$ cat config.mk
export PLATFORM = ihp-sg13g2
export DESIGN_NAME = mem_port_arbiter
export DESIGN_NICKNAME = d
export VERILOG_FILES = /design/src/rtl/mem_port_arbiter.sv
export SDC_FILE = /design/constraint.sdc
export NUM_CORES = 1
export LEC_CHECK = 0
export BUFFER_PORTS_ARGS = -buffer_cell sg13g2_buf_4
export CAP_MARGIN = 40
export CORE_ASPECT_RATIO = 1.75
export CORE_MARGIN = 25
export CORE_UTILIZATION = 49
export CTS_BUF_LIST = sg13g2_buf_4
export DETAILED_ROUTE_END_ITERATION = 10
export HOLD_SLACK_MARGIN = 0.06
export PLACE_DENSITY = 0.89
export SYNTH_ARGS = -nofsm -noshare
export SYNTH_HDL_FRONTEND = slang
export SYNTH_SLANG_ARGS = --single-unit
$ cat constraint.sdc
create_clock -name clk -period 2.8 [get_ports clk]
set_clock_uncertainty 0.15 [all_clocks]
set_input_delay 0.28 -clock clk [delete_from_list [all_inputs] [get_ports clk]]
set_output_delay 0.28 -clock clk [all_outputs]
set_load 0.01 [all_outputs]
$ cat src/rtl/mem_port_arbiter.sv
// Shared memory-port arbiter/sequencer for IF and LS: grants one transaction, counts MEM_LAT, returns data.
// Optional MEM_ARB_RR_EN selects round-robin arbitration instead of fixed LS-over-IF priority.
module mem_port_arbiter #(
  parameter int unsigned AW      = 32,
  parameter int unsigned DW      = 32,
  parameter int unsigned MEM_LAT = 1
) (
  input  logic          clk,
  input  logic          rst_n,
  input  logic          if_req,
  input  logic [AW-1:0] if_addr,
  output logic          if_gnt,
  output logic          if_rvalid,
  output logic [DW-1:0] if_rdata,
  input  logic          ls_req,
  input  logic          ls_we,
  input  logic [AW-1:0] ls_addr,
  input  logic [DW-1:0] ls_wdata,
  output logic          ls_gnt,
  output logic          ls_rvalid,
  output logic [DW-1:0] ls_rdata,
  output logic          mem_en,
  output logic          mem_we,
  output logic [AW-1:0] mem_addr,
  output logic [DW-1:0] mem_wdata,
  input  logic [DW-1:0] mem_rdata,
  output logic          sel,
  output logic          busy
);

  typedef enum logic [1:0] {ST_IDLE, ST_WAIT, ST_RESP} state_e;

  state_e        state_q, state_d;
  logic [3:0]    cnt_q, cnt_d;
  logic          owner_q, owner_d;
  logic          store_q, store_d;
  logic          if_rvalid_q, if_rvalid_d;
  logic          ls_rvalid_q, ls_rvalid_d;
  logic [DW-1:0] if_rdata_q, if_rdata_d;
  logic [DW-1:0] ls_rdata_q, ls_rdata_d;

  logic arb_open;
  logic grant;
  logic win_ls;

`ifdef MEM_ARB_RR_EN
  logic last_q, last_d;

  // On contention the requester not granted last wins; a lone requester always wins.
  assign win_ls = ls_req && (!if_req || !last_q);

  always_comb begin
    last_d = last_q;
    if (grant) last_d = win_ls;
  end

  always_ff @(posedge clk or negedge rst_n) begin
    if (!rst_n) last_q <= 1'b1;
    else        last_q <= last_d;
  end
`else
  assign win_ls = ls_req;
`endif

  // rst_n gates the grant so no strobe leaks out while reset is held with a request pending.
  assign arb_open = rst_n && (state_q != ST_WAIT);
  assign grant    = arb_open && (if_req || ls_req);

  always_comb begin
    if_gnt    = grant && !win_ls;
    ls_gnt    = grant && win_ls;
    mem_en    = grant;
    mem_we    = grant && win_ls && ls_we;
    sel       = grant ? win_ls : owner_q;
    mem_addr  = '0;
    mem_wdata = '0;
    if (grant) begin
      mem_addr  = win_ls ? ls_addr : if_addr;
      mem_wdata = win_ls ? ls_wdata : '0;
    end
  end

  assign busy      = (state_q != ST_IDLE);
  assign if_rvalid = if_rvalid_q;
  assign ls_rvalid = ls_rvalid_q;
  assign if_rdata  = if_rdata_q;
  assign ls_rdata  = ls_rdata_q;

  always_comb begin
    state_d     = state_q;
    cnt_d       = cnt_q;
    owner_d     = owner_q;
    store_d     = store_q;
    if_rvalid_d = 1'b0;
    ls_rvalid_d = 1'b0;
    if_rdata_d  = if_rdata_q;
    ls_rdata_d  = ls_rdata_q;
    case (state_q)
      ST_IDLE, ST_RESP: begin
        if (grant) begin
          state_d = ST_WAIT;
          cnt_d   = 4'(MEM_LAT - 1);
          owner_d = win_ls;
          store_d = win_ls && ls_we;
        end else begin
          state_d = ST_IDLE;
        end
      end
      ST_WAIT: begin
        if (cnt_q == '0) begin
          state_d = ST_RESP;
          if (owner_q) begin
            ls_rvalid_d = 1'b1;
            ls_rdata_d  = store_q ? '0 : mem_rdata;
          end else begin
            if_rvalid_d = 1'b1;
            if_rdata_d  = mem_rdata;
          end
        end else begin
          cnt_d = cnt_q - 4'd1;
        end
      end
      default: state_d = ST_IDLE;
    endcase
  end

  always_ff @(posedge clk or negedge rst_n) begin
    if (!rst_n) begin
      state_q     <= ST_IDLE;
      cnt_q       <= '0;
      owner_q     <= 1'b0;
      store_q     <= 1'b0;
      if_rvalid_q <= 1'b0;
      ls_rvalid_q <= 1'b0;
      if_rdata_q  <= '0;
      ls_rdata_q  <= '0;
    end else begin
      state_q     <= state_d;
      cnt_q       <= cnt_d;
      owner_q     <= owner_d;
      store_q     <= store_d;
      if_rvalid_q <= if_rvalid_d;
      ls_rvalid_q <= ls_rvalid_d;
      if_rdata_q  <= if_rdata_d;
      ls_rdata_q  <= ls_rdata_d;
    end
  end

endmodule

# ---- Word-level counts from Yosys, hierarchy flattened
# Index checks and enable logic that the tools add are counted.
dict set report word_totals {
  reg_bits 74
  elab_cells 51
  inputBits 133
}
dict set report op_classes {
  reduce_logical 17
  addsub 1
  n_eq_ne 6
  n_bitwise 1
  mux 18
}
# operator n
set op_table {}
lappend op_table {{$mux 32} 5}
lappend op_table {{$reduce_and 3->1} 3}
lappend op_table {{$mux 1} 8}
lappend op_table {{$mux 4} 2}
lappend op_table {{$pmux 4 s2} 1}
lappend op_table {{$logic_and 1x1->1} 6}
lappend op_table {{$ne 2x2->1 const B} 3}
lappend op_table {{$logic_not 4->1} 1}
lappend op_table {{$pmux 2 s2} 1}
lappend op_table {{$reduce_bool 2->1} 2}
lappend op_table {{$sub 4x1->4 const B} 1}
lappend op_table {{$eq 2x1->1 const B} 1}
lappend op_table {{$eq 2x2->1 const B} 1}
lappend op_table {{$logic_not 2->1} 1}
lappend op_table {{$mux 2} 1}
lappend op_table {{$ne 2x1->1 const B} 1}
lappend op_table {{$reduce_and 2->1} 1}
lappend op_table {{$reduce_or 2->1} 1}
lappend op_table {{$logic_not 1->1} 1}
lappend op_table {{$logic_or 1x1->1} 1}
lappend op_table {{$not 1->1} 1}

# ---- Depth between registers and ports, before layout
# Gate-level depths: netlist of run 1.
dict set report depth {
  ltp_word 5
  ltp_mapped 6
  mapped_depth_nobuf 4
}

# ---- Worst setup path after synthesis of run 1
# OpenSTA, ideal clock, no wires.
dict set report synth_path {
  path_type {input to output}
  start {in rst_n}
  end {out mem_wdata[22]}
  stages 5
  arrival_ns 0.955
  path_slack_ns 1.415
  cell_sequence {buf_1 -> and3_1 -> buf_1 -> buf_1 -> and2_1}
}
dict set report synth_between {
  elab_chain_len 3
}
# element line_no
set synth_rtl {}
lappend synth_rtl {{start, declared} 9} ;# input logic rst_n,
lappend synth_rtl {{$logic_and 1x1->1} 66} ;# assign arb_open = rst_n && (state_q != ST_WAIT);
lappend synth_rtl {{$logic_and 1x1->1} 67} ;# assign grant = arb_open && (if_req || ls_req);
lappend synth_rtl {{$mux 32} 77} ;# if (grant) begin
lappend synth_rtl {{end, declared} 25} ;# output logic [DW-1:0] mem_wdata,
# No other way between the ends.

# ---- Worst setup path in the final report of run 1
dict set report layout_path {
  start {reg state_q[1]}
  end {out mem_addr[28]}
}
dict set report layout_between {
  elab_chain_len 4
}
# element line_no
set layout_rtl {}
lappend layout_rtl {{start, declared} 33} ;# state_e state_q, state_d;
lappend layout_rtl {{start signal, assigned} 138} ;# state_q <= state_d;
lappend layout_rtl {{$ne 2x1->1} 66}
lappend layout_rtl {{$logic_and 1x1->1} 66}
lappend layout_rtl {{$logic_and 1x1->1} 67}
lappend layout_rtl {{$mux 32} 77}
lappend layout_rtl {{end, declared} 24} ;# output logic [AW-1:0] mem_addr,
# No other way between the ends.

==> results of run 1 <==
[timing repair]
| action | in CTS | in global routing |
|---|---|---|
| hold endpoints to repair | 32 | 0 |
| setup endpoints to repair | 0 | 0 |
| hold buffers | 32 | 0 |
[report_power, final]
group,switching (W),internal [W]
Sequential,0.000195,0.00199
Combinational,0.000479,0.000782
Clock,0.000251,0.000227
[cell families after synthesis]
family,count (synthesis),share of synthesized area
buffers and inverters,70,0.0768
multiplexers,64,0.168
AO/OA/AOI/OAI,41,0.0570
flip-flops,74,0.520
AND/OR/NAND/NOR,125,0.177
[placed cells by master (no fill, tap or decap)]
cell type / netlist / routed
a21oi_1: 1 / 1
a22oi_1: 2 / 2
inv_1: 39 / 45
o21ai_1: 33 / 33
nor2b_1: 35 / 35
a221oi_1: 2 / 2
nand4_1: 33 / 33
or3_1: 1 / 1
and3_1: 4 / 4
nor4_1: 1 / 1
nand3_1: 3 / 3
nand3b_1: 1 / 1
nor3_2: 2 / 2
buf_1: 25 / 51
a21o_1: 3 / 3
or2_1: 2 / 2
dlygate4sd3_1: 0 / 32
nand2b_2: 1 / 1
and2_1: 34 / 34
buf_4: 0 / 285
nor2_1: 2 / 2
mux2_1: 58 / 58
dfrbpq_1: 74 / 74
nand2_1: 2 / 2
mux2_2: 6 / 6
or4_1: 1 / 1
nor3_1: 3 / 3
[tightest hold or removal path, delay by kind of cell]
kind                   cells  cell delay, ns
and+or+nand+nor            1            0.08
AOI/OAI and AO/OA          1            0.07
buffers and inverters      1            0.06
[through the flow]
stage           util  power, W  instances
2_1_floorplan      -   0.00256        374
3_3_place_gp   0.788   0.00335        662
3_5_place_dp   0.788   0.00340        662
4_1_cts        0.846   0.00390        717
5_1_grt        0.846   0.00409        717
6_report       0.846   0.00393        717
[worst paths after layout]
path                                    from            to  slack (ns)
worst max-delay path              state_q[1]  mem_addr[28]        0.62
max in group asynchronous              rst_n   ls_rdata[1]        1.30
worst max register to register      cnt_q[0]   ls_rdata[9]        0.95
worst min register to register  if_rdata[17]  if_rdata[17]        0.17
min in group asynchronous              rst_n      cnt_q[2]        0.22
worst min-delay path                   ls_we       store_q        0.09
[per-layer routing]
layer   vias up  routed length, um
Metal5        -                  0
Metal3      148              11700
Metal2     2012              13500
Metal4        0                880
Metal1     2013                  -
[cell type report]
type | count | area, um2 | share of cell area
inverter | 39 | 212 | 0.0181
sequential | 74 | 3630 | 0.310
timing repair buffer | 351 | 4780 | 0.409
multi-input combinational | 230 | 2810 | 0.240
clock buffer | 17 | 247 | 0.0211
clock inverter | 6 | 32.7 | 0.00279
[registers in the layout, indices dropped and copies added (netlist names)]
| register | count |
|---|---|
| if_rdata | 32 |
| ls_rdata | 32 |
| cnt_q | 4 |
| state_q | 2 |
| if_rvalid | 1 |
| ls_rvalid | 1 |
| owner_q | 1 |
| store_q | 1 |
==> out/results.ini, run 1 <==
[yosys]
yosysMostFrequentCell=dfrbpq_1
synth_ff_type=dfrbpq_1
synth_fp_nets=507
synth.cell_area_um2=6970
yosys.area.top_type=dfrbpq_1
yosysSeqAreaShare=0.520
synth_top_area_share=0.520
syn_area_per_cell_um2=18.6
ys_types=26
ys_seq_elements=74
synthCells=374
ys.warnings.count=1
netlist_top_cells_area=dfrbpq_1 (52%), mux2_1 (15%), nand4_1 (5.2%)
synth_top_cells_by_count=dfrbpq_1 (74), mux2_1 (58), inv_1 (39), nor2b_1 (35), and2_1 (34)

[sta]
post-route-min-period_ns=2.18
worstMarginPinSlew_ns=0.380
drv_fanout=1
post-route-period-util=0.778
rsz0062_at_grt=no
setup_tns_ns=0
finalSetupViolCount=0
hold_viol=0
relSlewSlack=0.848
worst_slack_ns=0.620
fmax_mhz=459
whs_ns=0.0863
slew_violations=0

[clock_network]
clockBufferDepth=2
cts-resized-gates=0
cts_tree=built
clock-sinks=74
htreeDepth=4
clk_pin_slew_ns=0.04
clock-root-buffer=buf_4
cts_setup_buffers=0
cts_buffers=17
worstSkewPairLatency_ns=0.29

[setup_path]
crit_family=buffers and inverters
crit_cells=8
crit_buf_inv=5
endpoint_kind=primary output
cp_common_cell=buf_1
crit_fanout=8
path_class=reg2out
critPathArrivalTime_ns=1.75
crit_slowest_cell=nand4_1
worstPathRequired_ns=2.37
startpoint_type=flop
crit_chain=nand2b_2, buf_1, nand4_1, buf_1, buf_1, buf_1, o21ai_1, buf_4
cpPeakStageDelay_ns=0.28
ff2ff_path_depth=5

[finish]
diodes=0
drive_above_1_share=0.410
final_nets=846
areaGrowthSynthToFinish_pct=68.0
finish.instance_area_um2=11700
nFillCells=429

[floorplanning]
row_count=41
taps=0
die-area_um2=29100
initial_core_util=0.503
io_pins=269
die_w_um=140
core_area_um2=13800
die_y_um=208

[global_routing]
grt_max_degree=17
metal4_usage=0.00226
grt_use_metal2=0.324
grt_pass1_vias=4258
track_usage=0.124
antenna_found_initial=0
grt_pass1_wl_um=36900
overflow=0
gr-usage-metal3=0.186
grt_busiest_layer=Metal2

[drt]
drc=0
drtPass1Iterations=5
ant_nets=0
num_vias=4173
wirelength_um=26200
post_drt_via_cell_ratio=5.82
drtIter0Drc=328
routedWlPerCell_um=36.5

[power_and_ir_drop]
leakage_nw=274
vdd_drop_max_uv=2360
p_per_area_nw_per_um2=336

[place]
place_area_um2=10900
gp_congestion=0.660
post-place-ws_ns=0.860
hpwl_um=20500
numPortBuffers=268

[outcome]
status=finished, violations left
failed_checks=max-fanout violations

[flow_run]
maxCapViolations=0

[hold_path]
min_path_type=in2reg
hold_path_depth=3

Power figures use the tool's default switching activity.
==> run 2, diff against run 1 <==
Settings changed: CORE_UTILIZATION 49 to 41, PLACE_DENSITY 0.89 to 0.79.
Clock period 2.8 ns to 1.8 ns, I/O delays scaled along.
==> run 2 against run 1 <==
  * Wire length is 5.6% lower
  * Via count fell by 6.1%
  * Sequential power increased by 53%
  * Clock power is 50% higher
  * Total power rose by 53%
  * Utilization shrank 14 points
  * Sequential cell count unchanged
  * Register-to-register slack got worse by 0.65 ns
  * Final area increased by 1.1%
  * The flow still finishes with violations (max-fanout violations)
  * Critical path depth unchanged
  * Largest power group unchanged
  * Die area rose by 14%
==> out/results.ini, run 2 (same netlist as run 1, synthesis figures left out) <==
[drt]
drtPass1Iterations=4  ; was 5
dr_wl_metal3_um=13400  ; was 11,700 um
drtIter0Drc=240  ; was 328
routedWlPerCell_um=34.0  ; was 36.5 um
num_vias=3919  ; was 4,173
ant_nets=0  ; unchanged
wirelength_metal2_um=10900  ; was 13,500 um
drc=0  ; unchanged
post_drt_via_cell_ratio=5.40  ; was 5.82
dr_wl_metal4_um=363  ; was 880 um
wirelength_um=24700  ; was 26,200 um

[sta]
relSlewSlack=0.899  ; was 0.848
rsz0062_at_grt=no  ; unchanged
post-route-min-period_ns=1.70
slew_violations=0  ; unchanged
drv_fanout=1  ; unchanged
worstMarginPinSlew_ns=0.253  ; was 0.380 ns
fmax_mhz=590
finalSetupViolCount=0  ; unchanged
post-route-period-util=0.942
hold_viol=0  ; unchanged
setup_tns_ns=0  ; unchanged

[finish]
nFillCells=730  ; was 429
drive_above_1_share=0.428  ; was 0.410
areaGrowthSynthToFinish_pct=69.9  ; was 68.0%
diodes=0  ; unchanged
utilization=0.710  ; was 0.846
final_cell_mix=buf_4 (288), dfrbpq_1 (74), mux2_1 (58)  ; was buf_4 (285), dfrbpq_1 (74), mux2_1 (58)
final_nets=855  ; was 846
finish.instance_area_um2=11800  ; was 11,700 um2
final_common_cell=buf_4  ; unchanged

[clock_network]
cts_buffers=17  ; unchanged
cts_tree=built  ; unchanged
clock-root-buffer=buf_4  ; unchanged
clockBufferDepth=2  ; unchanged
worstSkewPairLatency_ns=0.28  ; was 0.29 ns
clk_pin_slew_ns=0.04  ; about the same
clock-sinks=74  ; unchanged
htreeDepth=4  ; unchanged

[setup_path]
worstPathRequired_ns=1.47  ; was 2.37 ns
crit_fanout=8  ; unchanged
path_class=in2out  ; was reg2out
startpoint_type=primary input  ; was flop
r2r-start=cnt_q[1]  ; was cnt_q[0]
critPathArrivalTime_ns=1.37  ; was 1.75 ns
crit_start=rst_n  ; was state_q[1]
endpoint_kind=primary output  ; unchanged

[global_routing]
grt_pass1_wl_um=35800  ; was 36,900 um
antenna_found_initial=0  ; unchanged
overflow=0  ; unchanged
grt_max_degree=17  ; unchanged
grt_pass1_vias=4353  ; was 4,258
track_usage=0.104  ; was 0.124

[power_and_ir_drop]
vdd_drop_max_uv=6160  ; was 2360 uV
p_per_area_nw_per_um2=508  ; was 336 nW/um2
leakage_nw=428  ; was 274 nW
finalPower_w=0.00601  ; was 0.00393 W

[hold_path]
hp-start=if_req  ; was ls_we
min_path_type=in2reg  ; unchanged

[floorplanning]
die_w_um=149  ; was 140 um
core_area_um2=16700  ; was 13,800 um2
io_pins=269  ; unchanged
row_count=45  ; was 41
taps=0  ; unchanged
die_y_um=222  ; was 208 um
initial_core_util=0.418  ; was 0.503
die-area_um2=33000  ; was 29,100 um2

[place]
hpwl_um=20700  ; was 20,500 um
place_area_um2=11000  ; was 10,900 um2
gp_congestion=0.644  ; was 0.660
numPortBuffers=268  ; unchanged

[outcome]
failed_checks=max-fanout violations  ; unchanged
status=finished, violations left  ; unchanged

[flow_run]
maxCapViolations=0  ; unchanged

[run 2: changes by cell type in the layout (fill, tap and decap cells not counted)]
cell / before / now
buf_1: 51 / 42
and3_1: 4 / 3
dlygate4sd3_1: 32 / 34
buf_4: 285 / 288
buf_2: 0 / 13
and3_2: 0 / 1
[run 2: final cells by class]
class | count | area (um2) | area share
Timing Repair Buffer | 360 | 4910 | 0.415
Sequential cell | 74 | 3630 | 0.306
Multi-Input combinational cell | 230 | 2810 | 0.237
Clock buffer | 17 | 247 | 0.0209
Inverter | 39 | 212 | 0.0179
Clock inverter | 6 | 32.7 | 0.00276
[run 2: where the power goes]
part / internal [W] / switching (W)
Sequential: 0.00310 / 0.000263
Clock: 0.000353 / 0.000366
Combinational: 0.00123 / 0.000699
[run 2: per-stage QoR]
stage | hold slack [ns] | std cells | worst slack [ns]
2_1_floorplan | 0.127 | 374 | 0.527
3_3_place_gp | 0.158 | 668 | 0.313
3_5_place_dp | 0.160 | 668 | 0.262
4_1_cts | 0.126 | 726 | 0.0215
5_1_grt | 0.144 | 726 | 0.00444
6_report | 0.142 | 726 | 0.104
[run 2: final timing paths]
path / endpoint / slack [ns] / cells after the start
worst max-delay path: mem_addr[25] / 0.10 / 8
worst min register to register: cnt_q[3] / 0.17 / 1
worst max register to register: ls_rdata[2] / 0.30 / 5
min in group asynchronous: cnt_q[1] / 0.32 / 2
worst min-delay path: state_q[0] / 0.14 / 4
max in group asynchronous: if_rvalid / 0.38 / 6
[run 2: repair_timing]
| item | 4_1_cts | 5_1_grt |
|---|---|---|
| setup buffers | 1 | 0 |
| setup endpoints to repair | 15 | 52 |
| endpoints found under the hold margin | 67 | 0 |
| hold buffers | 34 | 0 |
| gates resized for setup | 1 | 9 |
| pin swaps | 1 | 0 |
[run 2: layer usage]
metal / up-vias / global-route usage / share of wire
Metal1: 2037 / - / -
Metal2: 1819 / 0.223 / 0.44
Metal3: 63 / 0.195 / 0.54
Metal4: 0 / 0.00113 / 0.015
Metal5: - / 0 / 0
[run 2: worst max-delay path, stage by stage]
cell	delay, ns
dlygate4sd3_1	0.35
buf_4	0.12
buf_4	0.13
buf_2	0.11
buf_2	0.12
nand4_1	0.13
o21ai_1	0.09
buf_4	0.13
==> run 3, diff against run 2 <==
Settings changed: SETUP_SLACK_MARGIN set to 0.15.
==> run 3 against run 2 <==
  * The run still ends with max-fanout violations unresolved
  * Critical path depth is 2 lower
  * Sequential cell count unchanged
  * First-iteration DRC count is 2.5% higher
  * Total power up 0.53%
  * Wire length increased by 0.66%
==> out/results.ini, run 3 (same netlist as run 1, synthesis figures left out) <==
[floorplanning]
die_w_um=149  ; unchanged
core_area_um2=16700  ; unchanged
die-area_um2=33000  ; unchanged
io_pins=269  ; unchanged
initial_core_util=0.418  ; unchanged
row_count=45  ; unchanged
taps=0  ; unchanged
die_y_um=222  ; unchanged

[setup_path]
crit_fanout=8  ; unchanged
path_class=reg2out  ; was in2out
worstPathRequired_ns=1.47  ; about the same
r2r_slack_ns=0.29  ; was 0.30 ns
r2r-start=cnt_q[1]  ; unchanged
endpoint_kind=primary output  ; unchanged
critPathArrivalTime_ns=1.26  ; was 1.37 ns
startpoint_type=flop  ; was primary input
ff2ff_path_depth=5  ; unchanged
reg2reg_to=ls_rdata[9]  ; was ls_rdata[2]

[global_routing]
grt_pass1_wl_um=35700  ; was 35,800 um
track_usage=0.104  ; about the same
overflow=0  ; unchanged
antenna_found_initial=0  ; unchanged
grt_max_degree=17  ; unchanged
grt_pass1_vias=4357  ; was 4,353

[sta]
hold_viol=0  ; unchanged
drv_fanout=1  ; unchanged
post-route-min-period_ns=1.59  ; was 1.70 ns
worst_slack_ns=0.214  ; was 0.104 ns
rsz0062_at_grt=yes  ; was no
worstMarginPinSlew_ns=0.245  ; was 0.253 ns
fmax_mhz=630  ; was 590 MHz
whs_ns=0.0759  ; was 0.142 ns
slew_violations=0  ; unchanged
finalSetupViolCount=0  ; unchanged
relSlewSlack=0.902  ; was 0.899
setup_tns_ns=0  ; unchanged
post-route-period-util=0.881  ; was 0.942

[flow_run]
maxCapViolations=0  ; unchanged

[clock_network]
clk_pin_slew_ns=0.04  ; about the same
clockBufferDepth=2  ; unchanged
clock-root-buffer=buf_4  ; unchanged
cts_buffers=17  ; unchanged
htreeDepth=4  ; unchanged
worstSkewPairLatency_ns=0.29  ; was 0.28 ns
clock-sinks=74  ; unchanged
cts_tree=built  ; unchanged

[drt]
num_vias=3960  ; was 3,919
ant_nets=0  ; unchanged
wirelength_um=24800  ; was 24,700 um
drtPass1Iterations=6  ; was 4
routedWlPerCell_um=34.1  ; was 34.0 um
post_drt_via_cell_ratio=5.43  ; was 5.40
drc=0  ; unchanged
drtIter0Drc=246  ; was 240

[finish]
drive_above_1_share=0.442  ; was 0.428
final_common_cell=buf_4  ; unchanged
areaGrowthSynthToFinish_pct=72.3  ; was 69.9%
final_nets=858  ; was 855
final_cell_mix=buf_4 (291), dfrbpq_1 (72), mux2_1 (58)  ; was buf_4 (288), dfrbpq_1 (74), mux2_1 (58)
diodes=0  ; unchanged
nFillCells=706  ; was 730

[place]
numPortBuffers=268  ; unchanged
gp_congestion=0.644  ; unchanged
hpwl_um=20700  ; unchanged
post-place-ws_ns=0.262  ; unchanged

[outcome]
status=finished, violations left  ; unchanged
failed_checks=max-fanout violations  ; unchanged

[hold_path]
min_path_type=in2async  ; was in2reg

[power_and_ir_drop]
leakage_nw=425  ; was 428 nW
vdd_drop_max_uv=6250  ; was 6160 uV
p_per_area_nw_per_um2=503  ; was 508 nW/um2

-- run 3: cell types whose count changed in the layout (fill, tap and decap cells not counted), moves of 3 or more --
cell   previous run  this run
buf_4           288       291
buf_1            42        37
buf_8             0         7
buf_2            13        10
-- run 3: power breakdown --
part,switching [W],total [W],internal [W]
Combinational,0.000703,0.00195,0.00125
Sequential,0.000262,0.00336,0.00310
Clock,0.000371,0.000725,0.000353
Total,0.00134,0.00604,0.00471
-- run 3: worst max-delay path: stages (launching register included) --
cell	delay [ns]
dfrbpq_2	0.20
nand2b_2	0.12
buf_8	0.10
and3_2	0.22
buf_4	0.14
and2_1	0.10
buf_4	0.09
-- run 3: per-stage QoR --
step                      cells  power (W)  utilization  instance area (um2)
final                       729    0.00604        0.721                12000
after global routing        729    0.00631        0.721                12000
after detailed placement    668    0.00527        0.658                11000
after CTS                   728    0.00604        0.712                11900
after floorplan             374    0.00398            -                 6970
after global placement      668    0.00522        0.658                11000
-- run 3: repair_timing --
action                                 CTS  global route
endpoints found under the hold margin   67             0
hold buffers                            35             0
pin swaps                                2             6
setup buffers                            2             1
setup endpoints to repair               66            62
gates resized for setup                  8            27
-- run 3: final cells by class --
class | count | area (um2) | share of cell area
multi-input cells | 230 | 2810 | 0.234
repair buffers | 363 | 5070 | 0.423
inverters | 39 | 212 | 0.0177
clock inverters | 6 | 32.7 | 0.00272
flip-flops and latches | 74 | 3630 | 0.302
clock buffers | 17 | 247 | 0.0206
-- run 3: worst max-delay path by stage --
stage	startpoint	endpoint	cells past startpoint
after floorplan	cnt_q[0]	if_rdata[10]	4
after global placement	state_q[1]	mem_addr[9]	5
after detailed placement	state_q[1]	mem_addr[9]	5
after CTS	state_q[1]	mem_addr[13]	7
after global routing	state_q[1]	mem_wdata[13]	6
final	state_q[1]	mem_wdata[0]	6
-- run 3: routing by layer --
| metal | vias up | part of all wire | track usage | wire (um) |
|---|---|---|---|---|
| Metal5 | - | 0 | 0 | 0 |
| Metal4 | 0 | 0.016 | 0 | 405 |
| Metal2 | 1842 | 0.44 | 0.224 | 11000 |
| Metal1 | 2037 | - | - | - |
| Metal3 | 81 | 0.54 | 0.195 | 13500 |
